This design was run with modified .lib files in place of the original ASAP7 PDK's. Gate delays, capacitances and power were changed (see the excerpt below), so these are not the results of the original ASAP7. The PDK's .lef, .gds and wire RC files are unchanged.

### src/rtl/layer1_sram_ctrl_pkg.sv
// Shared types and default sizes for the layer-1 SRAM controller.
// FSM state, round-robin pointer, DEPTH/AW/DW defaults.
package layer1_sram_ctrl_pkg;

  localparam int DEPTH_DEF = 912;
  localparam int AW_DEF    = 10;
  localparam int DW_DEF    = 128;

  typedef enum logic {
    S_IDLE  = 1'b0,
    S_CLEAR = 1'b1
  } state_e;

  // Names the requester that currently holds priority.
  typedef enum logic {
    RR_WR   = 1'b0,
    RR_HOST = 1'b1
  } rr_ptr_e;

endpackage

### src/rtl/layer1_sram_ctrl_if.sv
// Requester-side bus of the SRAM controller: writer, host,
// reader, clear control and error flag; master=clients, slave=ctrl.
interface layer1_sram_ctrl_if
  import layer1_sram_ctrl_pkg::*;
#(
  parameter int AW = AW_DEF,
  parameter int DW = DW_DEF
) ();

  logic          wr_valid;
  logic          wr_ready;
  logic [AW-1:0] wr_addr;
  logic [DW-1:0] wr_data;

  logic          host_req;
  logic          host_we;
  logic [AW-1:0] host_addr;
  logic [DW-1:0] host_wdata;
  logic          host_gnt;
  logic [DW-1:0] host_rdata;
  logic          host_rvalid;

  logic          rd_valid;
  logic          rd_ready;
  logic [AW-1:0] rd_addr;
  logic [DW-1:0] rd_data;
  logic          rd_dvalid;

  logic          clr_start;
  logic          clr_busy;
  logic          clr_done;
  logic          addr_err;

  modport master (
    output wr_valid, wr_addr, wr_data,
    input  wr_ready,
    output host_req, host_we, host_addr, host_wdata,
    input  host_gnt, host_rdata, host_rvalid,
    output rd_valid, rd_addr,
    input  rd_ready, rd_data, rd_dvalid,
    output clr_start,
    input  clr_busy, clr_done, addr_err
  );

  modport slave (
    input  wr_valid, wr_addr, wr_data,
    output wr_ready,
    input  host_req, host_we, host_addr, host_wdata,
    output host_gnt, host_rdata, host_rvalid,
    input  rd_valid, rd_addr,
    output rd_ready, rd_data, rd_dvalid,
    input  clr_start,
    output clr_busy, clr_done, addr_err
  );

endinterface

### src/rtl/layer1_sram_ctrl_rr_arb2.sv
// Two-requester round-robin arbiter; req0 wins ties after reset.
// Ports: clk, rst_n, en_i, req0_i/req1_i in; gnt0_o/gnt1_o out.
module rr_arb2
  import layer1_sram_ctrl_pkg::*;
(
  input  logic clk,
  input  logic rst_n,
  input  logic en_i,
  input  logic req0_i,
  input  logic req1_i,
  output logic gnt0_o,
  output logic gnt1_o
);

  rr_ptr_e ptr_q, ptr_d;

  always_comb begin
    gnt0_o = en_i & req0_i
           & ((ptr_q == RR_WR) | ~req1_i);
    gnt1_o = en_i & req1_i
           & ((ptr_q == RR_HOST) | ~req0_i);
    ptr_d  = ptr_q;
    // The winner drops to lower priority.
    unique case (1'b1)
      gnt0_o:  ptr_d = RR_HOST;
      gnt1_o:  ptr_d = RR_WR;
      default: ptr_d = ptr_q;
    endcase
  end

  always_ff @(posedge clk or negedge rst_n) begin
    if (!rst_n) ptr_q <= RR_WR;
    else        ptr_q <= ptr_d;
  end

endmodule

### src/rtl/layer1_sram_ctrl.sv
// Dual-port SRAM controller: port A = writer/host (round-robin),
// port B = reader, plus a zero-fill CLEAR sweep and sticky addr_err.
// Ports: CK, RSTN, bus (slave), SRAM pins OEA/OEB/WEAN/WEBN/A/B/DIA/DIB/DOA/DOB.
module layer1_sram_ctrl
  import layer1_sram_ctrl_pkg::*;
#(
  parameter int DEPTH = DEPTH_DEF,
  parameter int AW    = AW_DEF,
  parameter int DW    = DW_DEF
) (
  input  logic          CK,
  input  logic          RSTN,
  layer1_sram_ctrl_if.slave bus,
  output logic          OEA,
  output logic          OEB,
  output logic          WEAN,
  output logic          WEBN,
  output logic [AW-1:0] A,
  output logic [AW-1:0] B,
  output logic [DW-1:0] DIA,
  output logic [DW-1:0] DIB,
  input  logic [DW-1:0] DOA,
  input  logic [DW-1:0] DOB
);

  localparam logic [AW:0]   LIMIT = (AW+1)'(DEPTH);
  localparam logic [AW-1:0] LAST  = AW'(DEPTH - 1);

  state_e        state_q, state_d;
  logic [AW-1:0] cnt_q, cnt_d;
  logic          done_q, done_d;
  logic          err_q, err_d;
  logic          hval_q, hval_d;
  logic          dval_q, dval_d;

  logic          idle;
  logic          wr_gnt, host_gnt;
  logic          wr_ok, host_ok, rd_ok;
  logic          a_use, rd_rdy, rd_fire;
  logic [AW-1:0] a_addr;

  assign idle    = (state_q == S_IDLE);
  assign wr_ok   = {1'b0, bus.wr_addr} < LIMIT;
  assign host_ok = {1'b0, bus.host_addr} < LIMIT;
  assign rd_ok   = {1'b0, bus.rd_addr} < LIMIT;

  rr_arb2 u_arb (
    .clk    (CK),
    .rst_n  (RSTN),
    .en_i   (idle),
    .req0_i (bus.wr_valid),
    .req1_i (bus.host_req),
    .gnt0_o (wr_gnt),
    .gnt1_o (host_gnt)
  );

  // Port B backs off only when port A really touches the same word.
  always_comb begin
    a_use   = (wr_gnt & wr_ok) | (host_gnt & host_ok);
    a_addr  = wr_gnt ? bus.wr_addr : bus.host_addr;
    rd_rdy  = idle & ~(bus.rd_valid & a_use
                       & (bus.rd_addr == a_addr));
    rd_fire = bus.rd_valid & rd_rdy;
  end

  always_comb begin
    state_d = state_q;
    cnt_d   = cnt_q;
    done_d  = 1'b0;
    unique case (state_q)
      S_IDLE: begin
        if (bus.clr_start) begin
          state_d = S_CLEAR;
          cnt_d   = '0;
        end
      end
      S_CLEAR: begin
        if (cnt_q == LAST) begin
          state_d = S_IDLE;
          cnt_d   = '0;
          done_d  = 1'b1;
        end else begin
          cnt_d = cnt_q + AW'(1);
        end
      end
      default: state_d = S_IDLE;
    endcase
  end

  always_comb begin
    err_d = err_q;
    if (idle & bus.clr_start) err_d = 1'b0;
    // A same-cycle bad request outranks the clear.
    if ((wr_gnt & ~wr_ok) | (host_gnt & ~host_ok)
        | (rd_fire & ~rd_ok))
      err_d = 1'b1;
    hval_d = host_gnt & ~bus.host_we & host_ok;
    dval_d = rd_fire & rd_ok;
  end

  always_comb begin
    OEA  = 1'b0;
    WEAN = 1'b1;
    A    = '0;
    DIA  = '0;
    OEB  = 1'b0;
    B    = '0;
    if (!idle) begin
      WEAN = 1'b0;
      A    = cnt_q;
    end else if (wr_gnt & wr_ok) begin
      WEAN = 1'b0;
      A    = bus.wr_addr;
      DIA  = bus.wr_data;
    end else if (host_gnt & host_ok) begin
      A = bus.host_addr;
      if (bus.host_we) begin
        WEAN = 1'b0;
        DIA  = bus.host_wdata;
      end else begin
        OEA = 1'b1;
      end
    end
    if (dval_d) begin
      OEB = 1'b1;
      B   = bus.rd_addr;
    end
  end

  assign WEBN = 1'b1;
  assign DIB  = '0;

  assign bus.wr_ready    = wr_gnt;
  assign bus.host_gnt    = host_gnt;
  assign bus.host_rdata  = DOA;
  assign bus.host_rvalid = hval_q;
  assign bus.rd_ready    = rd_rdy;
  assign bus.rd_data     = DOB;
  assign bus.rd_dvalid   = dval_q;
  assign bus.clr_busy    = ~idle;
  assign bus.clr_done    = done_q;
  assign bus.addr_err    = err_q;

  always_ff @(posedge CK or negedge RSTN) begin
    if (!RSTN) begin
      state_q <= S_IDLE;
      cnt_q   <= '0;
      done_q  <= 1'b0;
      err_q   <= 1'b0;
      hval_q  <= 1'b0;
      dval_q  <= 1'b0;
    end else begin
      state_q <= state_d;
      cnt_q   <= cnt_d;
      done_q  <= done_d;
      err_q   <= err_d;
      hval_q  <= hval_d;
      dval_q  <= dval_d;
    end
  end

endmodule

### src/flat_wrapper.sv
// flat-port wrapper written by rule: the top's interface ports become plain ports
module layer1_sram_ctrl_flat import layer1_sram_ctrl_pkg::*;
#(
  parameter int DEPTH = DEPTH_DEF,
  parameter int AW    = AW_DEF,
  parameter int DW    = DW_DEF
)
  (CK, RSTN, OEA, OEB, WEAN, WEBN, A, B, DIA, DIB, DOA, DOB, bus_wr_valid, bus_wr_addr, bus_wr_data, bus_wr_ready, bus_host_req, bus_host_we, bus_host_addr, bus_host_wdata, bus_host_gnt, bus_host_rdata, bus_host_rvalid, bus_rd_valid, bus_rd_addr, bus_rd_ready, bus_rd_data, bus_rd_dvalid, bus_clr_start, bus_clr_busy, bus_clr_done, bus_addr_err);
  layer1_sram_ctrl_if #(.AW(AW), .DW(DW)) bus_i ();
  input  logic CK;
  input  logic RSTN;
  output logic OEA;
  output logic OEB;
  output logic WEAN;
  output logic WEBN;
  output logic [AW-1:0] A;
  output logic [AW-1:0] B;
  output logic [DW-1:0] DIA;
  output logic [DW-1:0] DIB;
  input  logic [DW-1:0] DOA;
  input  logic [DW-1:0] DOB;
  input wire logic [$bits(bus_i.wr_valid)-1:0] bus_wr_valid;
  input wire logic [$bits(bus_i.wr_addr)-1:0] bus_wr_addr;
  input wire logic [$bits(bus_i.wr_data)-1:0] bus_wr_data;
  output wire logic [$bits(bus_i.wr_ready)-1:0] bus_wr_ready;
  input wire logic [$bits(bus_i.host_req)-1:0] bus_host_req;
  input wire logic [$bits(bus_i.host_we)-1:0] bus_host_we;
  input wire logic [$bits(bus_i.host_addr)-1:0] bus_host_addr;
  input wire logic [$bits(bus_i.host_wdata)-1:0] bus_host_wdata;
  output wire logic [$bits(bus_i.host_gnt)-1:0] bus_host_gnt;
  output wire logic [$bits(bus_i.host_rdata)-1:0] bus_host_rdata;
  output wire logic [$bits(bus_i.host_rvalid)-1:0] bus_host_rvalid;
  input wire logic [$bits(bus_i.rd_valid)-1:0] bus_rd_valid;
  input wire logic [$bits(bus_i.rd_addr)-1:0] bus_rd_addr;
  output wire logic [$bits(bus_i.rd_ready)-1:0] bus_rd_ready;
  output wire logic [$bits(bus_i.rd_data)-1:0] bus_rd_data;
  output wire logic [$bits(bus_i.rd_dvalid)-1:0] bus_rd_dvalid;
  input wire logic [$bits(bus_i.clr_start)-1:0] bus_clr_start;
  output wire logic [$bits(bus_i.clr_busy)-1:0] bus_clr_busy;
  output wire logic [$bits(bus_i.clr_done)-1:0] bus_clr_done;
  output wire logic [$bits(bus_i.addr_err)-1:0] bus_addr_err;
  assign bus_i.wr_valid = bus_wr_valid;
  assign bus_i.wr_addr = bus_wr_addr;
  assign bus_i.wr_data = bus_wr_data;
  assign bus_wr_ready = bus_i.wr_ready;
  assign bus_i.host_req = bus_host_req;
  assign bus_i.host_we = bus_host_we;
  assign bus_i.host_addr = bus_host_addr;
  assign bus_i.host_wdata = bus_host_wdata;
  assign bus_host_gnt = bus_i.host_gnt;
  assign bus_host_rdata = bus_i.host_rdata;
  assign bus_host_rvalid = bus_i.host_rvalid;
  assign bus_i.rd_valid = bus_rd_valid;
  assign bus_i.rd_addr = bus_rd_addr;
  assign bus_rd_ready = bus_i.rd_ready;
  assign bus_rd_data = bus_i.rd_data;
  assign bus_rd_dvalid = bus_i.rd_dvalid;
  assign bus_i.clr_start = bus_clr_start;
  assign bus_clr_busy = bus_i.clr_busy;
  assign bus_clr_done = bus_i.clr_done;
  assign bus_addr_err = bus_i.addr_err;
  layer1_sram_ctrl #(.DEPTH(DEPTH), .AW(AW), .DW(DW)) u_core (.CK(CK), .RSTN(RSTN), .bus(bus_i), .OEA(OEA), .OEB(OEB), .WEAN(WEAN), .WEBN(WEBN), .A(A), .B(B), .DIA(DIA), .DIB(DIB), .DOA(DOA), .DOB(DOB));
endmodule
### config.mk
export PLATFORM = asap7
export DESIGN_NAME = layer1_sram_ctrl_flat
export DESIGN_NICKNAME = d
export VERILOG_FILES = /design/src/rtl/layer1_sram_ctrl_pkg.sv /design/src/rtl/layer1_sram_ctrl_if.sv /design/src/rtl/layer1_sram_ctrl_rr_arb2.sv /design/src/rtl/layer1_sram_ctrl.sv /design/src/flat_wrapper.sv
export SDC_FILE = /design/constraint.sdc
export NUM_CORES = 1
export LEC_CHECK = 0
export BC_NLDM_LIB_FILES = /design/modified/asap7sc7p5t_AO_RVT_FF_nldm_211120.lib /design/modified/asap7sc7p5t_INVBUF_RVT_FF_nldm_220122.lib /design/modified/asap7sc7p5t_OA_RVT_FF_nldm_211120.lib /design/modified/asap7sc7p5t_SIMPLE_RVT_FF_nldm_211120.lib /design/modified/asap7sc7p5t_SEQ_RVT_FF_nldm_220123.lib
export BUFFER_PORTS_ARGS = -buffer_cell BUFx2_ASAP7_75t_R
export CELL_PAD_IN_SITES_DETAIL_PLACEMENT = 1
export CELL_PAD_IN_SITES_GLOBAL_PLACEMENT = 2
export CORE_AREA = 2.5 2.5 34.8 35
export CORNER = BC
export DETAILED_ROUTE_END_ITERATION = 7
export DIE_AREA = 0 0 37.3 37.5
export PLACE_DENSITY = 0.59
export SYNTH_ARGS = -nofsm -noshare
export SYNTH_HDL_FRONTEND = slang
export SYNTH_SLANG_ARGS = --single-unit
### constraint.sdc
# times in ps, capacitances in fF
create_clock -name CK -period 290 [get_ports CK]
set_input_delay 43.5 -clock CK [delete_from_list [all_inputs] [get_ports CK]]
set_output_delay 43.5 -clock CK [all_outputs]
set_load 3 [all_outputs]
### asap7_excerpts/config.mk
# Some lines of asap7/config.mk
# A value set with ?= is a default, which the design's own settings replace.
export DONT_USE_CELLS          = *x1p*_ASAP7* *xp*_ASAP7*
export DONT_USE_CELLS          += SDF* ICG*
export IO_PLACER_H             ?= M4
export IO_PLACER_V             ?= M5
export MIN_ROUTING_LAYER       ?= M2
export MIN_CLK_ROUTING_LAYER   ?= M4
export MAX_ROUTING_LAYER       ?= M7
### asap7_excerpts/tech.lef
# Some lines of asap7/lef/asap7_tech_1x_201209.lef
LAYER M2
  TYPE ROUTING ;
  DIRECTION HORIZONTAL ;
  WIDTH 0.018 ;
  PITCH 0.045 0.036 ;
END M2
LAYER M3
  TYPE ROUTING ;
  DIRECTION VERTICAL ;
  PITCH 0.036 ;
  WIDTH 0.018 ;
END M3
LAYER M4
  TYPE ROUTING ;
  DIRECTION HORIZONTAL ;
  PITCH 0.048 ;
  WIDTH 0.024 ;
END M4
LAYER M5
  TYPE ROUTING ;
  DIRECTION VERTICAL ;
  PITCH 0.048 ;
  WIDTH 0.024 ;
END M5
LAYER M6
  TYPE ROUTING ;
  DIRECTION HORIZONTAL ;
  PITCH 0.064 ;
  WIDTH 0.032 ;
END M6
LAYER M7
  TYPE ROUTING ;
  DIRECTION VERTICAL ;
  PITCH 0.064 ;
  WIDTH 0.032 ;
  TYPE ROUTING ;
  DIRECTION VERTICAL ;
END M7
# Some lines of asap7/lef/asap7sc7p5t_28_R_1x_220121a.lef
SITE asap7sc7p5t
  CLASS CORE ;
  SIZE 0.054 BY 0.270 ;
END asap7sc7p5t
### asap7_excerpts/setRC.tcl
# Some lines of asap7/setRC.tcl
# Resistance in kohm and capacitance in fF, per um of wire. Final timing uses extracted values instead.
set_layer_rc -layer M2 -resistance 4.62311E-02 -capacitance 1.84542E-01
set_layer_rc -layer M3 -resistance 3.63251E-02 -capacitance 1.53955E-01
set_layer_rc -layer M4 -resistance 2.03083E-02 -capacitance 1.89434E-01
set_layer_rc -layer M5 -resistance 1.93005E-02 -capacitance 1.71593E-01
set_layer_rc -layer M6 -resistance 1.18619E-02 -capacitance 1.76146E-01
set_layer_rc -layer M7 -resistance 1.25311E-02 -capacitance 1.47030E-01
set_wire_rc -signal -resistance 3.23151E-02 -capacitance 1.73323E-01
set_wire_rc -clock -resistance 5.13971E-02 -capacitance 1.44549E-01
### asap7_excerpts/modified/cells.lib
/* modified .lib: these are not the original PDK's values */
/* Excerpt of the modified library that the flow read. It holds, for a selection of cell families,
   the type with the most total area after synthesis of run 1. It also covers part of the worst
   setup path after layout of run 1. Some of that path's arcs have their delay table, with only the
   index points near the path's slews and loads. Where several tables fit an arc's edges, the
   slowest sets its delay; tables that set no delay on this path are left out. Further tables are
   examples, with their first few index points only. Units and nominal conditions, the same in each
   file, are given once. Other cells, attributes and tables are omitted. */
/* /design/modified/asap7sc7p5t_AO_RVT_FF_nldm_211120.lib (modified) */
library (asap7sc7p5t_AO_RVT_FF_nldm_211120) {
  delay_model : table_lookup;
  capacitive_load_unit (1,ff);
  leakage_power_unit : "1pW";
  time_unit : "1ps";
  voltage_unit : "1V";
  nom_voltage : 0.77;
  lu_table_template (delay_template_7x7_x1) {
    variable_1 : input_net_transition;
    variable_2 : total_output_net_capacitance;
  }
  power_lut_template (power_template_7x7_x1) {
    variable_1 : input_transition_time;
    variable_2 : total_output_net_capacitance;
  }
  cell (AO32x1_ASAP7_75t_R) {
    area : 0.11664;
    leakage_power () {
      value : 59.166;
    }
    pin (Y) {
      direction : output;
      function : "(A1 * A2 * A3) + (B1 * B2)";
      timing () {
        related_pin : "A3";
        timing_sense : positive_unate;
        timing_type : combinational;
        when : "(A1 * A2 * B1 * !B2)";
        cell_fall (delay_template_7x7_x1) {
          index_1 ("40, 80");
          index_2 ("1.44, 2.88");
          values ( \
            "25.9713, 29.3648", \
            "31.4619, 34.9407" \
          );
        }
      }
      internal_power () {
        related_pin : "B2";
        when : "(!A1 * !A2 * !A3 * B1)";
        rise_power (power_template_7x7_x1) {
          index_1 ("5, 10, 20");
          index_2 ("0.72, 1.44");
          values ( \
            "0.191287, 0.198246", \
            "0.185843, 0.192316", \
            "0.180519, 0.182878" \
          );
        }
      }
    }
    pin (A1) {
      direction : input;
      capacitance : 0.678238;
      rise_capacitance : 0.67226;
      fall_capacitance : 0.678238;
    }
    pin (A2) {
      direction : input;
      capacitance : 0.573079;
      rise_capacitance : 0.573079;
      fall_capacitance : 0.568993;
    }
    pin (A3) {
      direction : input;
      capacitance : 0.631287;
      rise_capacitance : 0.631287;
      fall_capacitance : 0.626875;
    }
    pin (B1) {
      direction : input;
      capacitance : 0.592809;
      rise_capacitance : 0.591894;
      fall_capacitance : 0.592809;
    }
    pin (B2) {
      direction : input;
      capacitance : 0.540569;
      rise_capacitance : 0.540569;
      fall_capacitance : 0.534305;
    }
  }
}
/* /design/modified/asap7sc7p5t_INVBUF_RVT_FF_nldm_220122.lib (modified) */
library (asap7sc7p5t_INVBUF_RVT_FF_nldm_211120) {
  lu_table_template (delay_template_7x7_x1) {
    variable_1 : input_net_transition;
    variable_2 : total_output_net_capacitance;
  }
  power_lut_template (power_template_7x7_x1) {
    variable_1 : input_transition_time;
    variable_2 : total_output_net_capacitance;
  }
  cell (BUFx2_ASAP7_75t_R) {
    area : 0.0729;
    leakage_power () {
      value : 43.4893;
    }
    pin (Y) {
      direction : output;
      function : "A";
      timing () {
        related_pin : "A";
        timing_sense : positive_unate;
        timing_type : combinational;
        cell_fall (delay_template_7x7_x1) {
          index_1 ("10, 20, 40");
          index_2 ("2.88, 5.76");
          values ( \
            "12.4165, 15.1425", \
            "14.6732, 17.4012", \
            "18.1896, 21.0106" \
          );
        }
      }
      internal_power () {
        related_pin : "A";
        rise_power (power_template_7x7_x1) {
          index_1 ("5, 10, 20");
          index_2 ("1.44, 2.88, 5.76");
          values ( \
            "0.247838, 0.259148, 0.271152", \
            "0.240419, 0.250268, 0.261696", \
            "0.234121, 0.241001, 0.247123" \
          );
        }
      }
    }
    pin (A) {
      direction : input;
      capacitance : 0.68668;
      rise_capacitance : 0.68668;
      fall_capacitance : 0.68628;
    }
  }
  cell (BUFx5_ASAP7_75t_R) {
    area : 0.11664;
    pin (Y) {
      direction : output;
      function : "A";
      timing () {
        related_pin : "A";
        timing_sense : positive_unate;
        timing_type : combinational;
        cell_fall (delay_template_7x7_x1) {
          index_1 ("20, 40, 80");
          index_2 ("11.52, 23.04");
          values ( \
            "19.1889, 23.4915", \
            "23.4771, 27.8071", \
            "29.5168, 33.9663" \
          );
        }
      }
    }
    pin (A) {
      direction : input;
      capacitance : 0.825384;
      rise_capacitance : 0.825082;
      fall_capacitance : 0.825384;
    }
  }
  cell (BUFx6f_ASAP7_75t_R) {
    area : 0.1458;
    pin (Y) {
      direction : output;
      function : "A";
      timing () {
        related_pin : "A";
        timing_sense : positive_unate;
        timing_type : combinational;
        cell_fall (delay_template_7x7_x1) {
          index_1 ("5, 10");
          index_2 ("11.52, 23.04, 46.08");
          values ( \
            "11.5443, 15.0448, 21.7012", \
            "12.7764, 16.2699, 22.9255" \
          );
        }
      }
    }
    pin (A) {
      direction : input;
      capacitance : 1.58646;
      rise_capacitance : 1.58646;
      fall_capacitance : 1.58225;
    }
  }
  cell (INVx1_ASAP7_75t_R) {
    area : 0.04374;
    leakage_power () {
      value : 18.2651;
    }
    pin (Y) {
      direction : output;
      function : "!A";
      timing () {
        related_pin : "A";
        timing_sense : negative_unate;
        timing_type : combinational;
        cell_rise (delay_template_7x7_x1) {
          index_1 ("5, 10, 20");
          index_2 ("0.72, 1.44, 2.88");
          values ( \
            "4.16993, 5.75549, 8.86027", \
            "5.35659, 7.10565, 10.1964", \
            "7.03594, 9.35923, 13.0202" \
          );
        }
      }
    }
    pin (A) {
      direction : input;
      capacitance : 0.629019;
      rise_capacitance : 0.628984;
      fall_capacitance : 0.629019;
    }
  }
}
/* /design/modified/asap7sc7p5t_OA_RVT_FF_nldm_211120.lib (modified) */
library (asap7sc7p5t_OA_RVT_FF_nldm_211120) {
  lu_table_template (delay_template_7x7_x1) {
    variable_1 : input_net_transition;
    variable_2 : total_output_net_capacitance;
  }
  cell (OA211x2_ASAP7_75t_R) {
    area : 0.11664;
    leakage_power () {
      value : 60.4285;
    }
    pin (Y) {
      direction : output;
      function : "(A1 * B * C) + (A2 * B * C)";
      timing () {
        related_pin : "A1";
        timing_sense : positive_unate;
        timing_type : combinational;
        cell_rise (delay_template_7x7_x1) {
          index_1 ("5, 10, 20");
          index_2 ("1.44, 2.88");
          values ( \
            "12.7769, 14.6807", \
            "13.7139, 15.5546", \
            "15.518, 17.4033" \
          );
        }
      }
    }
    pin (A1) {
      direction : input;
      capacitance : 0.519519;
      rise_capacitance : 0.515173;
      fall_capacitance : 0.519519;
    }
    pin (A2) {
      direction : input;
      capacitance : 0.547602;
      rise_capacitance : 0.547264;
      fall_capacitance : 0.547602;
    }
    pin (B) {
      direction : input;
      capacitance : 0.419536;
      rise_capacitance : 0.419536;
      fall_capacitance : 0.413079;
    }
    pin (C) {
      direction : input;
      capacitance : 0.429371;
      rise_capacitance : 0.429371;
      fall_capacitance : 0.421576;
    }
  }
}
/* /design/modified/asap7sc7p5t_SIMPLE_RVT_FF_nldm_211120.lib (modified) */
library (asap7sc7p5t_SIMPLE_RVT_FF_nldm_250407) {
  lu_table_template (delay_template_7x7) {
    variable_1 : input_net_transition;
    variable_2 : total_output_net_capacitance;
  }
  cell (AND2x4_ASAP7_75t_R) {
    area : 0.1458;
    pin (Y) {
      direction : output;
      function : "(A * B)";
      timing () {
        related_pin : "A";
        timing_sense : positive_unate;
        timing_type : combinational;
        cell_fall (delay_template_7x7) {
          index_1 ("10, 20");
          index_2 ("2.88, 5.76, 11.52");
          values ( \
            "14.8525, 16.9279, 20.4795", \
            "17.9245, 19.9983, 23.5536" \
          );
        }
      }
    }
    pin (A) {
      direction : input;
      capacitance : 1.36523;
      rise_capacitance : 1.36523;
      fall_capacitance : 1.33787;
    }
    pin (B) {
      direction : input;
      capacitance : 1.31563;
      rise_capacitance : 1.3133;
      fall_capacitance : 1.31563;
    }
  }
  cell (AND3x4_ASAP7_75t_R) {
    area : 0.20412;
    pin (Y) {
      direction : output;
      function : "(A * B * C)";
      timing () {
        related_pin : "A";
        timing_sense : positive_unate;
        timing_type : combinational;
        cell_fall (delay_template_7x7) {
          index_1 ("10, 20");
          index_2 ("2.88, 5.76, 11.52");
          values ( \
            "17.363, 19.6441, 23.4639", \
            "20.4568, 22.7342, 26.5575" \
          );
        }
      }
    }
    pin (A) {
      direction : input;
      capacitance : 1.31316;
      rise_capacitance : 1.31071;
      fall_capacitance : 1.31316;
    }
    pin (B) {
      direction : input;
      capacitance : 1.25926;
      rise_capacitance : 1.25926;
      fall_capacitance : 1.2202;
    }
    pin (C) {
      direction : input;
      capacitance : 1.30219;
      rise_capacitance : 1.30219;
      fall_capacitance : 1.26179;
    }
  }
  cell (AND4x2_ASAP7_75t_R) {
    area : 0.11664;
    cell_leakage_power : 42.0889;
    leakage_power () {
      value : 42.0889;
    }
    pin (Y) {
      direction : output;
      function : "(A * B * C * D)";
    }
    pin (A) {
      direction : input;
      capacitance : 0.794786;
      rise_capacitance : 0.793479;
      fall_capacitance : 0.794786;
    }
    pin (B) {
      direction : input;
      capacitance : 0.742507;
      rise_capacitance : 0.742507;
      fall_capacitance : 0.729286;
    }
    pin (C) {
      direction : input;
      capacitance : 0.739754;
      rise_capacitance : 0.739754;
      fall_capacitance : 0.726105;
    }
    pin (D) {
      direction : input;
      capacitance : 0.761209;
      rise_capacitance : 0.761209;
      fall_capacitance : 0.746414;
    }
  }
  cell (NAND2x1_ASAP7_75t_R) {
    area : 0.08748;
    cell_leakage_power : 48.195;
    leakage_power () {
      value : 48.195;
    }
    pin (Y) {
      direction : output;
      function : "(!A) + (!B)";
      timing () {
        related_pin : "A";
        timing_sense : negative_unate;
        timing_type : combinational;
        cell_rise (delay_template_7x7) {
          index_1 ("5, 10");
          index_2 ("0.72, 1.44, 2.88");
          values ( \
            "7.52229, 9.46448, 13.2398", \
            "9.11216, 11.066, 14.867" \
          );
        }
      }
    }
    pin (A) {
      direction : input;
      capacitance : 1.38109;
      rise_capacitance : 1.38109;
      fall_capacitance : 1.338;
    }
    pin (B) {
      direction : input;
      capacitance : 1.3831;
      rise_capacitance : 1.38104;
      fall_capacitance : 1.3831;
    }
  }
  cell (NOR2x1_ASAP7_75t_R) {
    area : 0.08748;
    cell_leakage_power : 19.7253;
    leakage_power () {
      value : 19.7253;
    }
    pin (Y) {
      direction : output;
      function : "(!A * !B)";
      timing () {
        related_pin : "A";
        timing_sense : negative_unate;
        timing_type : combinational;
        cell_rise (delay_template_7x7) {
          index_1 ("5, 10");
          index_2 ("0.72, 1.44");
          values ( \
            "6.72714, 8.60009", \
            "7.93548, 9.86821" \
          );
        }
      }
    }
    pin (A) {
      direction : input;
      capacitance : 1.04586;
      rise_capacitance : 1.01064;
      fall_capacitance : 1.04586;
    }
    pin (B) {
      direction : input;
      capacitance : 1.06002;
      rise_capacitance : 1.06002;
      fall_capacitance : 1.05814;
    }
  }
  cell (OR3x1_ASAP7_75t_R) {
    area : 0.08748;
    cell_leakage_power : 29.8507;
    leakage_power () {
      value : 29.8507;
    }
    pin (Y) {
      direction : output;
      function : "(A) + (B) + (C)";
      timing () {
        related_pin : "A";
        timing_sense : positive_unate;
        timing_type : combinational;
        cell_rise (delay_template_7x7) {
          index_1 ("5, 10");
          index_2 ("0.72, 1.44");
          values ( \
            "7.88857, 9.53222", \
            "8.99984, 10.6456" \
          );
        }
      }
    }
    pin (A) {
      direction : input;
      capacitance : 0.725601;
      rise_capacitance : 0.725601;
      fall_capacitance : 0.724238;
    }
    pin (B) {
      direction : input;
      capacitance : 0.680638;
      rise_capacitance : 0.667621;
      fall_capacitance : 0.680638;
    }
    pin (C) {
      direction : input;
      capacitance : 0.717357;
      rise_capacitance : 0.702811;
      fall_capacitance : 0.717357;
    }
  }
  cell (TIEHIx1_ASAP7_75t_R) {
    area : 0.04374;
    cell_leakage_power : 0.527556;
    leakage_power () {
      value : 0.527556;
    }
    pin (H) {
      direction : output;
      function : "1";
    }
  }
  cell (XOR2x2_ASAP7_75t_R) {
    area : 0.16038;
    cell_leakage_power : 78.86;
    leakage_power () {
      value : 78.86;
    }
    pin (Y) {
      direction : output;
      function : "(A * !B) + (!A * B)";
      timing () {
        related_pin : "A";
        timing_sense : non_unate;
        timing_type : combinational;
        cell_rise (delay_template_7x7) {
          index_1 ("5, 10, 20");
          index_2 ("1.44, 2.88, 5.76");
          values ( \
            "15.2561, 16.9635, 19.87", \
            "16.2252, 17.9353, 20.8413", \
            "17.9106, 19.6221, 22.5299" \
          );
        }
      }
    }
    pin (A) {
      direction : input;
      capacitance : 0.965951;
      rise_capacitance : 0.891157;
      fall_capacitance : 0.965951;
    }
    pin (B) {
      direction : input;
      capacitance : 1.04929;
      rise_capacitance : 1.04929;
      fall_capacitance : 1.04294;
    }
  }
}
/* /design/modified/asap7sc7p5t_SEQ_RVT_FF_nldm_220123.lib (modified) */
library (asap7sc7p5t_SEQ_RVT_FF_nldm_220123) {
  lu_table_template (delay_template_7x7) {
    variable_1 : input_net_transition;
    variable_2 : total_output_net_capacitance;
  }
  power_lut_template (passive_power_template_7x1) {
    variable_1 : input_transition_time;
  }
  cell (DFFASRHQNx1_ASAP7_75t_R) {
    area : 0.37908;
    leakage_power () {
      value : 74.3617;
    }
    pin (QN) {
      direction : output;
      function : "IQN";
      timing () {
        related_pin : "CLK";
        timing_sense : non_unate;
        timing_type : rising_edge;
        cell_fall (delay_template_7x7) {
          index_1 ("5, 10, 20");
          index_2 ("1.44, 2.88");
          values ( \
            "45.2936, 52.3674", \
            "47.0152, 54.0898", \
            "50.1468, 57.231" \
          );
        }
      }
    }
    pin (CLK) {
      direction : input;
      capacitance : 0.583656;
      rise_capacitance : 0.583656;
      fall_capacitance : 0.583431;
      internal_power () {
        when : "(!D * !RESETN * !SETN * !QN)";
        rise_power (passive_power_template_7x1) {
          index_1 ("5, 10, 20");
          values ( \
            "0.511785, 0.50438, 0.497207" \
          );
        }
      }
    }
    pin (D) {
      direction : input;
      capacitance : 0.723178;
      rise_capacitance : 0.723178;
      fall_capacitance : 0.719793;
    }
    pin (RESETN) {
      direction : input;
      capacitance : 0.931374;
      rise_capacitance : 0.931374;
      fall_capacitance : 0.928351;
    }
    pin (SETN) {
      direction : input;
      capacitance : 1.35077;
      rise_capacitance : 1.34805;
      fall_capacitance : 1.35077;
    }
    ff (IQN,IQNN) {
      clear : "!SETN";
      clocked_on : "CLK";
      next_state : "!D";
      preset : "!RESETN";
    }
  }
}
The following results are with the modified .lib, not the original.
# --- Word level (Yosys, flattened, before mapping) ---
# Cells that the tools add are included.
totals:
  ff_bits: 16
  input_bits: 549
  output_inout_bits: 544
  elab_cells: 75
classes:
  magnitude_cmp: 3
  bitwise_logic: 31
  addsub: 1
  n_eq_ne: 3
  mux: 28
  reduce_logical: 2
op_table:
  columns: ["operator", "n"]
  rows:
  - ["128-bit two-way mux", 4]
  - ["10-bit two-way mux", 7]
  - ["10-bit < comparator (second input constant)", 3]
  - ["10-bit case mux with 2 select lines", 1]
  - ["1-bit AND", 17]
  - ["1-bit two-way mux", 14]
  - ["10-bit by 1-bit adder with 10-bit output (second input constant)", 1]
  - ["10-bit equality test", 1]
  - ["10-bit equality test (second input constant)", 1]
  - ["1-bit inverter", 9]
  - ["1-bit OR", 5]
  - ["1-bit case mux with 2 select lines", 2]
  - ["2-bit nonzero test", 2]
  - ["2-bit != test (second input constant)", 1]

# --- Depth between registers and ports, before layout ---
# Gate-level depths: netlist of run 1.
logic_depth:
  depth_word: 13
  mapped_depth: 9
  depth_no_buf: 8

# --- Modules after synthesis ---
# From an unflattened synthesis of run 1, not the netlist that was laid out.
hier_totals:
  hier_cells: 884
  hier_area_um2: 81.925
by_module_without_submodules:
  columns: ["module", "cells_per_inst", "area_per_inst_um2", "seq_area_each_um2", "n_inst"]
  rows:
  - ["layer1_sram_ctrl", 875, 80.861, 5.686, 1]
  - ["rr_arb2", 9, 1.064, 0.379, 1]

# --- Least setup slack after synthesis of run 1 ---
# OpenSTA, ideal clock, no wires.
synth_path:
  path_kind: "register to output"
  from: "register u_core.state_q"
  to: "output port B[1]"
  setup_slack_ps: 58.9
  n_path_buf: 1
  stages_incl_launch_ff: 9
  arrival_ps: 187.6
  required_time_ps: 246.5
  cell_sequence: "DFFASRHQNx1 AND2x4 OA211x2 AO21x1 XOR2x2 OR5x1 OA21x2 BUFx6f AND4x2"
synth_between:
  elab_chain_cells: 12
  elab_cells_between_ends: 17
  cone_classes: "eq/ne: 1; mux: 2; bitwise: 14"
synth_rtl:
  columns: ["element", "line", "rtl"]
  rows:
  - ["start: declaration", "layer1_sram_ctrl.sv:29", "state_e state_q, state_d;"]
  - ["start signal: assignment", "layer1_sram_ctrl.sv:153", "state_q <= state_d;"]
  - ["1-bit inverter (*)", "layer1_sram_ctrl.sv:42", "assign idle = (state_q == S_IDLE);"]
  - ["branches (longest 7 deep; another with 10-bit two-way mux)", null, null]
  - ["1-bit AND (*)", "layer1_sram_ctrl.sv:61", "rd_rdy = idle & ~(bus.rd_valid & a_use"]
  - ["named net bus_rd_ready", "flat_wrapper.sv:35", "output wire logic [$bits(bus_i.rd_ready)-1:0] bus_rd_ready;"]
  - ["1-bit AND (*)", "layer1_sram_ctrl.sv:63", "rd_fire = bus.rd_valid & rd_rdy;"]
  - ["1-bit AND (*)", "layer1_sram_ctrl.sv:98", "dval_d = rd_fire & rd_ok;"]
  - ["10-bit two-way mux (*)", "layer1_sram_ctrl.sv:124", "if (dval_d) begin"]
  - ["end: declaration", "flat_wrapper.sv:17", "output logic [AW-1:0] B;"]
# Mark *: on every way through the listed nets, which the timed path passes.

# --- Worst setup path after layout of run 1 ---
layout_path:
  from: "register u_core.state_q"
  to: "output port DIA[33]"
layout_between:
  elab_chain_cells: 7
  elab_cells_between_ends: 10
  cone_classes: "mux: 3; bitwise: 7"
layout_rtl:
  columns: ["element", "line", "rtl"]
  rows:
  - ["1-bit inverter", "layer1_sram_ctrl.sv:42", null]
  - ["1-bit AND", "layer1_sram_ctrl_rr_arb2.sv:20", "gnt1_o = en_i & req1_i"]
  - ["1-bit AND", "layer1_sram_ctrl_rr_arb2.sv:21", "& ((ptr_q == RR_HOST) | ~req0_i);"]
  - ["1-bit AND", "layer1_sram_ctrl.sv:115", "end else if (host_gnt & host_ok) begin"]
  - ["128-bit two-way mux", "layer1_sram_ctrl.sv:115", null]
  - ["128-bit two-way mux", "layer1_sram_ctrl.sv:111", "end else if (wr_gnt & wr_ok) begin"]
  - ["128-bit two-way mux (*)", "layer1_sram_ctrl.sv:108", "if (!idle) begin"]
  - ["end: declaration", "flat_wrapper.sv:18", "output logic [DW-1:0] DIA;"]
# Every way passes the cells marked *; elsewhere a longest branch is shown, timed or not.

# --- The excerpt's cells in the synthesized netlist of run 1 ---
synth_cell_usage:
  columns: ["lib_cell", "n", "area_um2"]
  rows:
  - ["BUFx2", 432, 31.493]
  - ["AO32x1", 129, 15.047]
  - ["DFFASRHQNx1", 16, 6.065]
  - ["AND4x2", 10, 1.166]
  - ["INVx1", 26, 1.137]
  - ["XOR2x2", 7, 1.123]
  - ["OR3x1", 11, 0.962]
  - ["OA211x2", 8, 0.933]
  - ["NAND2x1", 7, 0.612]
  - ["NOR2x1", 7, 0.612]
  - ["AND2x4", 3, 0.437]
  - ["BUFx6f", 3, 0.437]
  - ["AND3x4", 1, 0.204]
  - ["TIEHIx1", 1, 0.044]
  - ["types not in the excerpt (21)", 72, 8.267]
  - ["all cells", 733, 68.541]

# --- Slew, load and delay along the final worst setup path of run 1 ---
# With extracted wires. A load is pins plus wire; the timer also models wire resistance, so a delay can differ from the table's value at that load.
layout_launch:
  path_kind: "register to output"
  launch_clock_arrival_ps: 25.5
layout_arcs:
  columns: ["lib_cell", "arc", "edge_in_out", "input_wire_delay_ps", "input_transition_ps", "load_fF", "arc_delay_ps", "t_out_ps"]
  rows:
  - ["DFFASRHQNx1", "CLK to QN", "rise to fall", 0.0, 9.7, 2.36, 51.4, 76.8]
  - ["BUFx5", "A to Y", "fall to fall", 0.1, 27.5, 12.86, 19.5, 96.5]
  - ["AND3x4", "A to Y", "fall to fall", 0.9, 15.0, 4.03, 19.6, 117.0]
  - ["AND2x4", "A to Y", "fall to fall", 0.5, 10.0, 3.89, 15.4, 132.9]
  - ["BUFx6f", "A to Y", "fall to fall", 0.1, 8.1, 34.88, 13.3, 146.4]
  - ["BUFx12f", "A to Y", "fall to fall", 10.3, 41.7, 37.65, 16.8, 173.5]
  - ["AO32x1", "A3 to Y", "fall to fall", 24.7, 78.5, 2.32, 33.2, 231.4]
  - ["BUFx2", "A to Y", "fall to fall", 0.6, 15.1, 4.01, 14.3, 246.2]
layout_path_end:
  arrival_ps: 247.0
  required_time_ps: 246.5
  setup_slack_ps: -0.5

The following results are with the modified .lib, not the original.
==> flow_metrics.env, run 1 <==
export IMPL_outcome="finished, violations left"
export IMPL_violations="negative setup slack"
export IMPL_dr_wl_m4_mm=1.75
export IMPL_cap_violations=0
export IMPL_hold_class="in2async"
export IMPL_htree_levels=1
export IMPL_final_cell_area_um2=87.6
export IMPL_worstReg2RegEnd="u_core.bus.rd_dvalid"
export IMPL_drive_above_1_share=0.583
export IMPL_hold_buffers=0
export IMPL_fmax_mhz=3440
export IMPL_reg2reg_depth=8
export IMPL_die_width_um=37.3
export IMPL_drt_vias_per_instance=6.82
export IMPL_seqCellArea_um2=6.07
export IMPL_finalCriticalPeriod_ps=290
export IMPL_synthCells=733
export IMPL_ioPinCount=1093
export IMPL_grt_max_degree=67
export IMPL_wl_per_cell_um=6.21
export IMPL_drt_pass1_iterations=4
export IMPL_rows=119
export IMPL_finalCritPeriodShare=1.00
export IMPL_required_ps=247
export IMPL_vias=8281
export IMPL_reg2reg_from="u_core.state_q"
export IMPL_power_density_nw_per_um2=7650
export IMPL_finalHoldViolCount=0
export IMPL_clockRootBuffer="BUFx8"
export IMPL_cts_inserted_buffers=3
export IMPL_dpl_cell_area_um2=86.2
export IMPL_drc=0
export IMPL_clock_latency_ps=25
export IMPL_power_total_w=0.000670
export IMPL_grt_pass1_wl_mm=8.92
export IMPL_crit_type="reg2out"
export IMPL_path_clk_slew_ps=10
export IMPL_postLayoutSetupSlackWorst_ps=-0.491
export IMPL_cp_end_kind="primary output"
export IMPL_synthFlopType="DFFASRHQNx1"
export IMPL_first_global_vias=7895
export IMPL_relSlewSlack=0.622
export IMPL_ys_ff_latch=16
export IMPL_cp_cell_sequence="BUFx5, AND3x4, AND2x4, BUFx6f, BUFx12f, AO32x1, BUFx2"
export IMPL_nets=1467
export IMPL_async_reset_ff_frac=1.00
export IMPL_fp_coreArea_um2=1040
export IMPL_gp_congestion=0.618
export IMPL_r2r_slack_ps=87
export IMPL_crit_path_start_kind="register"
export IMPL_drtIter0Drc=295
export IMPL_track_usage=0.0598
export IMPL_wl_m2_mm=1.65
export IMPL_netlist_area_leader_share=0.459
export IMPL_antenna_left=0
export IMPL_cp_slowest_cell="DFFASRHQNx1"
export IMPL_start_util=0.0662
export IMPL_multi_input_area_um2=29.4
export IMPL_cts_sinks=16
export IMPL_antenna_cells=0
export IMPL_ys_warn_count=1
export IMPL_rsz0062_at_grt="true"
export IMPL_place_inst=1206
export IMPL_overflow=0
export IMPL_worst_endpoint_arrival_ps=247
export IMPL_drv_slew=0
export IMPL_final_instance_count_excl_fill=1215
export IMPL_die_h_um=37.5
export IMPL_p_leak_nw=27.8
export IMPL_syn_area_per_cell_um2=0.0935
export IMPL_max_slew_worst_pin_slew_ps=121
export IMPL_layout_common_cells="451 x BUFx2, 129 x AO32x1, 128 x TIELOx1"
export IMPL_yosys_area_top_type="BUFx2"
export IMPL_seq_area_frac_synth=0.0885
export IMPL_drt_wl_total_mm=7.55
export IMPL_ctsLongestPathBuffers=2
export IMPL_die_area_um2=1400
export IMPL_cts_tree="done"
export IMPL_final_common_cell="BUFx2"
export IMPL_finalClockSkew_ps=1.67
export IMPL_crit_fanout=45
export IMPL_max_stage_delay_ps=51
export IMPL_dp_hpwl_mm=6.91
export IMPL_area_growth_pct=27.8
export IMPL_num_fill_cells=4408
export IMPL_ir_drop_mv=3.91
export IMPL_synth_area_um2=68.5
export IMPL_ys_types=35
export IMPL_m3_wirelength_mm=2.18
export IMPL_ys_top_cells_by_area="BUFx2 46%, AO32x1 22%, DFFASRHQNx1 8.8%"
export IMPL_portBuffers=451
export IMPL_finalSetupViolations=1
## per-stage QoR
step | hold WS (ps) | util | setup TNS, ps | setup slack [ps]
floorplan | 24.6 | - | 0 | 58.9
global placement | 39.5 | 0.0833 | 0 | 32.2
detailed placement | 39.5 | 0.0833 | 0 | 29.9
CTS | 11.2 | 0.0838 | 0 | 10.1
global route | 10.6 | 0.0846 | -0.698 | -0.495
finish | 11.0 | 0.0846 | -0.491 | -0.491
## critical path, delay by kind of cell, from the launching register on
kind / cells / cell delay (ps)
buffers and inverters: 4 / 64
DFF: 1 / 51
and+or+nand+nor: 2 / 35
AOI/OAI and AO/OA: 1 / 33
## sequential cells by signal, indices dropped and copies added (netlist names)
register	cells
u_core.bus.clr_done	1
u_core.bus.addr_err	1
u_core.u_arb.ptr_q	1
u_core.cnt_q	10
u_core.state_q	1
u_core.bus.rd_dvalid	1
u_core.bus.host_rvalid	1
## where the power goes
| part | internal [W] | switching (W) | leakage (nW) |
|---|---|---|---|
| clock network | 0.0000536 | 0.0000374 | 0.247 |
| logic | 0.000209 | 0.000190 | 26.8 |
| registers | 0.000153 | 0.0000270 | 0.702 |
| total | 0.000416 | 0.000254 | 27.8 |
## cells in the mapped netlist (3+ instances only)
library cell and number:
BUFx2 432, AO32x1 129, INVx1 26, DFFASRHQNx1 16
AO21x1 13, OR3x1 11, AND4x2 10, AO222x2 10
AND3x1 8, OA211x2 8, NAND2x1 7, NOR2x1 7
XOR2x2 7, OA21x2 6, OAI21x1 6, OR4x1 6
XNOR2x2 5, AND2x4 3, BUFx6f 3, OR2x2 3
## worst max path at each step
| stage | from | end | slack (ps) | cells after the start |
|---|---|---|---|---|
| 3_5_place_dp | bus_wr_addr[8] | DIA[53] | 30 | 7 |
| 5_1_grt | u_core.state_q | DIA[53] | -0.5 | 7 |
| 4_1_cts | u_core.state_q | DIA[53] | 10 | 7 |
| 2_1_floorplan | u_core.state_q | B[1] | 59 | 8 |
| 3_3_place_gp | bus_wr_addr[8] | DIA[36] | 32 | 7 |
| 6_report | u_core.state_q | DIA[33] | -0.5 | 7 |
## final cells by class
cell class | count | share of cell area
inverters | 28 | 0.0145
flip-flops and latches | 16 | 0.0692
clock inverters | 1 | 0.000666
clock buffers | 3 | 0.00599
tie cells | 145 | 0.0724
multi-input cells | 253 | 0.335
well taps | 298 | 0.0992
repair buffers | 471 | 0.403
## kinds of logic (layout without fill, tap and decap cells)
family                 after synthesis  count (layout)  share of synthesized area
XOR/XNOR                            12              12                     0.0281
AND/OR/NAND/NOR                     62              63                     0.0908
buffers and inverters              463             503                      0.484
other                                2             145                    0.00128
flip-flops                          16              16                     0.0885
AO/OA/AOI/OAI                      178             178                      0.307
## what timing repair did
| item | 4_1_cts | 5_1_grt |
|---|---|---|
| setup endpoints to repair | 0 | 64 |
| resized for setup | 0 | 6 |
| setup buffers | 0 | 4 |
## layer usage
metal / track usage / vias up / part of all wire
M1: - / 2496 / -
M2: 0.0718 / 3853 / 0.22
M3: 0.0765 / 969 / 0.29
M4: 0.0764 / 793 / 0.23
M5: 0.0770 / 148 / 0.23
M6: 0.0142 / 22 / 0.023
M7: 0.00211 / - / 0.0042
No activity file was read; power rests on OpenSTA's default activity.
==> run 2: changes to the inputs <==
ABC_AREA = 1   (was default)
CORE_AREA = 2.5 2.5 35 35.2   (was 2.5 2.5 34.8 35)
DIE_AREA = 0 0 37.5 37.7   (was 0 0 37.3 37.5)
The following results are with the modified .lib, not the original.
==> flow_metrics.env, run 2 <==
export IMPL_synth_area_um2=71.6
export IMPL_drt_wl_total_mm=7.83
export IMPL_wl_per_cell_um=6.17
export IMPL_crit_fanout=13
export IMPL_dpl_cell_area_um2=89.4
export IMPL_rsz0062_at_grt="false"
export IMPL_die_area_um2=1410
export IMPL_power_density_nw_per_um2=9820
export IMPL_reg2reg_depth=8
export IMPL_cap_violations=0
export IMPL_synthFlopType="DFFASRHQNx1"
export IMPL_grt_pass1_wl_mm=9.27
export IMPL_drt_pass1_iterations=6
export IMPL_finalClockSkew_ps=1.62
export IMPL_hold_buffers=0
export IMPL_outcome="finished, final reports clean"
export IMPL_relSlewSlack=0.613
export IMPL_synth_top_cells_by_count="433 x BUFx2, 131 x AO32x1, 52 x INVx1"
export IMPL_regMostFlops="u_core.cnt_q"
export IMPL_ir_drop_mv=2.46
export IMPL_cp_depth=13
export IMPL_rows=120
export IMPL_finalCritPeriodShare=0.963
export IMPL_start_util=0.0681
export IMPL_critPathBufInv=5
export IMPL_critPathTopFamily="buffers and inverters"
export IMPL_hold_class="in2async"
export IMPL_finalSetupTns_ps=0
export IMPL_finalCriticalPeriod_ps=279
export IMPL_syn_area_per_cell_um2=0.0907
export IMPL_cp_slowest_cell="DFFASRHQNx1"
export IMPL_cts_sinks=16
export IMPL_worstReg2RegEnd="u_core.cnt_q[9]"
export IMPL_ys_warn_count=1
export IMPL_hold_ws_ps=14.2
export IMPL_required_ps=247
export IMPL_worst_endpoint_arrival_ps=236
export IMPL_grt_max_degree=58
export IMPL_largest_reg_flops=10
export IMPL_reg2reg_from="u_core.cnt_q[0]"
export IMPL_cts_resized=0
export IMPL_p_leak_nw=26.3
export IMPL_area_growth_pct=26.0
export IMPL_die_width_um=37.5
export IMPL_cts_inserted_buffers=3
export IMPL_ys_ff_latch=16
export IMPL_final_cell_area_um2=90.2
export IMPL_overflow=0
export IMPL_ctsLongestPathBuffers=2
export IMPL_final_common_cell="BUFx2"
export IMPL_layout_common_cells="451 x BUFx2, 131 x AO32x1, 128 x TIELOx1"
export IMPL_dp_hpwl_mm=7.27
export IMPL_endpoint="B[2]"
export IMPL_die_h_um=37.7
export IMPL_wl_m2_mm=1.76
export IMPL_vias=8367
export IMPL_synth_most_common_cell="BUFx2"
export IMPL_cp_cell_sequence="BUFx3, AND2x4, OAI21x1, BUFx3, OA21x2, XOR2x2, NOR2x1, NAND2x1, OAI21x1, BUFx3, OR4x1, INVx2, BUFx2"
export IMPL_first_global_vias=7906
export IMPL_async_reset_ff_frac=1.00
export IMPL_path_clk_slew_ps=10
export IMPL_nets=1519
export IMPL_crit_path_start_kind="register"
export IMPL_netlist_area_leader_share=0.441
export IMPL_critPathLaunch="u_core.state_q"
export IMPL_m3_wirelength_mm=2.41
export IMPL_finalHoldViolCount=0
export IMPL_htree_levels=1
export IMPL_gp_congestion=0.602
export IMPL_dr_wl_m4_mm=1.77
export IMPL_fmax_mhz=3580
export IMPL_r2r_slack_ps=89
export IMPL_synthCells=789
export IMPL_max_stage_delay_ps=44
export IMPL_finalSetupViolations=0
export IMPL_ys_top_cells_by_area="BUFx2 44%, AO32x1 21%, DFFASRHQNx1 8.5%"
export IMPL_drt_vias_per_instance=6.59
export IMPL_track_usage=0.0618
export IMPL_fp_coreArea_um2=1050
export IMPL_ioPinCount=1093
export IMPL_crit_type="reg2out"
export IMPL_drv_slew=0
export IMPL_portBuffers=451
export IMPL_max_slew_worst_pin_slew_ps=124
export IMPL_ys_types=30
export IMPL_post_cts_setup_buffers=2
export IMPL_antenna_cells=0
export IMPL_drtIter0Drc=218
export IMPL_seq_area_frac_synth=0.0848
export IMPL_drc=0
export IMPL_yosys_area_top_type="BUFx2"
export IMPL_cp_end_kind="primary output"
export IMPL_clock_latency_ps=26
export IMPL_cts_tree="done"
export IMPL_antenna_left=0
export IMPL_drive_above_1_share=0.529
export IMPL_crit_top_cell="BUFx3"
export IMPL_clockRootBuffer="BUFx8"
run 2: cell count changes after synthesis, moves of 6 or more:
cell and delta:
INVx2 +13, INVx1 +26, OR3x1 -9, AO22x1 +6
AO222x2 -10, OAI21x1 +28, AND4x2 -10, NOR2x1 +11
run 2: how the worst min path moves through the flow:
| stage | startpoint | to | slack, ps | cells after the start |
|---|---|---|---|---|
| after floorplan | RSTN | u_core.bus.addr_err | 25 | 0 |
| after global placement | u_core.cnt_q[9] | u_core.cnt_q[9] | 40 | 1 |
| after detailed placement | u_core.cnt_q[9] | u_core.cnt_q[9] | 40 | 1 |
| after CTS | RSTN | u_core.bus.host_rvalid | 13 | 1 |
| after global routing | RSTN | u_core.bus.rd_dvalid | 14 | 1 |
| final | RSTN | u_core.bus.rd_dvalid | 14 | 1 |
run 2: final cells by class:
class                      count  area, µm²
clock buffer                   3      0.525
clock inverter                 1     0.0583
fill                        4483        961
inverter                      66       3.11
multi-input combinational    267       30.2
sequential                    16       6.07
tap                          301       8.78
tie                          145       6.34
timing repair buffer         471       35.1
run 2: stage by stage:
step	setup slack [ps]	utilization	power (W)	instances
CTS	10.4	0.0857	0.000902	1270
global placement	23.5	0.0850	0.000799	1264
detailed placement	21.8	0.0850	0.000801	1264
global route	0.962	0.0857	0.000930	1270
finish	10.7	0.0857	0.000885	1270
floorplan	59.2	-	0.000748	932
run 2: power breakdown:
group | switching [W] | internal [W] | total [W]
registers | 0.0000216 | 0.000159 | 0.000180
logic | 0.000324 | 0.000289 | 0.000613
clock network | 0.0000388 | 0.0000536 | 0.0000924
total | 0.000385 | 0.000501 | 0.000885
run 2: logic make-up (layout without fill, tap and decap cells):
family,Yosys count,in the layout,synth area share
other,2,145,0.00122
DFF,16,16,0.0848
buffers and inverters,504,541,0.492
xor gates and xnor gates,11,11,0.0249
and+or+nand+nor,56,56,0.0750
AOI/OAI and AO/OA,200,200,0.322
run 2: routing by layer:
layer  vias up  track usage  part of all wire
M6          18       0.0103             0.017
M7           -            0           0.00026
M2        3930       0.0777              0.22
M4         681       0.0716              0.23
M5         150       0.0809              0.22
M3         997       0.0838              0.31
M1        2591            -                 -
==> run 3: changes to the inputs <==
REMOVE_ABC_BUFFERS = 1   (was default)
The following results are with the modified .lib, not the original.
==> flow_metrics.env, run 3 (synthesis results as in run 2) <==
export IMPL_outcome="finished, final reports clean"
export IMPL_crit_path_start_kind="register"
export IMPL_cp_cell_sequence="BUFx5, AND2x4, OAI21x1, BUFx6f, OAI21x1, XOR2x2, OAI21x1, NOR2x1, NAND2x1, OAI21x1, BUFx6f, OR4x1, INVx2, BUFx3"
export IMPL_seqCellArea_um2=6.07
export IMPL_ir_drop_mv=2.74
export IMPL_rsz0062_at_grt="true"
export IMPL_ctsLongestPathBuffers=2
export IMPL_dr_wl_m4_mm=5.91
export IMPL_vias=8656
export IMPL_required_ps=247
export IMPL_crit_type="reg2out"
export IMPL_crit_fanout=7
export IMPL_start_util=0.0681
export IMPL_antenna_cells=0
export IMPL_finalSetupViolations=0
export IMPL_overflow=0
export IMPL_cp_slowest_cell="DFFASRHQNx1"
export IMPL_power_density_nw_per_um2=9830
export IMPL_r2r_slack_ps=88
export IMPL_m3_wirelength_mm=2.73
export IMPL_die_area_um2=1410
export IMPL_reg2reg_depth=8
export IMPL_critPathBufInv=5
export IMPL_first_global_vias=7923
export IMPL_finalCritPeriodShare=0.971
export IMPL_finalHoldViolCount=0
export IMPL_layout_common_cells="441 x BUFx2, 131 x AO32x1, 128 x TIELOx1"
export IMPL_clockRootBuffer="BUFx8"
export IMPL_dpl_cell_area_um2=89.4
export IMPL_maxUsedRoutingLayer="M7"
export IMPL_regMostFlops="u_core.cnt_q"
export IMPL_critPathTopFamily="buffers and inverters"
export IMPL_cts_tree="done"
export IMPL_finalCriticalPeriod_ps=282
export IMPL_cts_inserted_buffers=3
export IMPL_finalClockSkew_ps=1.32
export IMPL_max_stage_delay_ps=44
export IMPL_cp_end_kind="primary output"
export IMPL_rows=120
export IMPL_num_fill_cells=4509
export IMPL_die_width_um=37.5
export IMPL_htree_levels=1
export IMPL_drtIter0Drc=239
export IMPL_hold_class="in2async"
export IMPL_cts_sinks=16
export IMPL_crit_top_cell="OAI21x1"
export IMPL_p_leak_nw=27.1
export IMPL_grt_max_degree=42
export IMPL_multi_input_area_um2=30.2
export IMPL_pre_cts_slack_ps=15.4
export IMPL_wl_m2_mm=2.24
export IMPL_hold_buffers=0
export IMPL_nets=1528
export IMPL_die_h_um=37.7
export IMPL_worstReg2RegEnd="u_core.cnt_q[9]"
export IMPL_drc=0
export IMPL_gp_congestion=0.669
export IMPL_cap_violations=0
export IMPL_final_cell_area_um2=91.3
export IMPL_track_usage=0.119
export IMPL_max_slew_worst_pin_slew_ps=129
export IMPL_ioPinCount=1093
export IMPL_reg2reg_from="u_core.cnt_q[0]"
export IMPL_drt_pass1_iterations=4
export IMPL_grt_pass1_wl_mm=16.5
export IMPL_fp_coreArea_um2=1050
export IMPL_antenna_left=0
export IMPL_final_common_cell="BUFx2"
export IMPL_drt_wl_total_mm=14.8
export IMPL_drt_vias_per_instance=6.77
export IMPL_postLayoutSetupSlackWorst_ps=8.49
export IMPL_fmax_mhz=3550
export IMPL_wl_per_cell_um=11.6
export IMPL_worst_endpoint_arrival_ps=238
export IMPL_clock_latency_ps=26
export IMPL_dp_hpwl_mm=14.3
export IMPL_relSlewSlack=0.597
export IMPL_portBuffers=451
export IMPL_path_clk_slew_ps=9
export IMPL_area_growth_pct=27.6
export IMPL_largest_reg_flops=10
export IMPL_drive_above_1_share=0.534
export IMPL_drv_slew=0
==> run 3: cell types whose count changed in the layout (fill, tap and decap cells not counted), sizes merged <==
cell	before	now
BUF	474	483
==> run 3: power by group <==
group | internal, W | leakage [nW] | switching [W]
logic | 0.000294 | 26.1 | 0.000335
clock network | 0.0000535 | 0.247 | 0.0000344
registers | 0.000159 | 0.686 | 0.0000217
==> run 3: final cells by class <==
type	count	share of cell area
clock buffers	3	0.00575
clock inverters	1	0.000639
inverters	66	0.0340
multi-input cells	267	0.331
flip-flops and latches	16	0.0664
well taps	301	0.0961
tie cells	145	0.0695
repair buffers	480	0.397
==> run 3: through the flow <==
step                      setup TNS [ps]  hold WS, ps  std cells  utilization  power (W)
after CTS                              0         15.5       1276       0.0860   0.000898
final                                  0         16.0       1279       0.0868   0.000897
after floorplan                   -10309         24.6        494            -   0.000535
after global placement                 0         39.7       1268       0.0850   0.000806
after global routing               -10.4         17.3       1279       0.0868   0.000934
after detailed placement               0         39.8       1268       0.0850   0.000806
==> run 3: what timing repair did <==
item | in CTS | in global routing
setup buffers | 4 | 3
resized for setup | 0 | 18
endpoints found under the setup margin | 35 | 11
cloned | 0 | 0
pin swaps | 2 | 12
==> run 3: how the worst max path moves through the flow <==
stage / cells after the start / slack, ps / endpoint / start
6_report: 14 / 8 / B[3] / u_core.state_q
5_1_grt: 14 / -4 / B[3] / u_core.state_q
4_1_cts: 14 / 2 / B[3] / u_core.state_q
3_5_place_dp: 13 / 15 / OEB / u_core.state_q
3_3_place_gp: 12 / 11 / B[3] / u_core.state_q
2_1_floorplan: 5 / -89 / A[3] / u_core.state_q
==> run 3: worst register-to-register path, stage by stage, from the launching register on <==
cell and delay (ps):
DFFASRHQNx1 59, NOR2x1 19, AND3x1 28, AND3x1 27, NAND2x1 13, NOR2x1 14
NAND2x1 9, XOR2x2 14, OAI22x1 6
==> run 3: layer usage <==
layer | track usage | up-vias
M2 | 0.0987 | 4017
M4 | 0.268 | 671
M6 | 0.0582 | 18
M5 | 0.148 | 134
M1 | - | 2609
M3 | 0.0945 | 1207
M7 | 0 | -
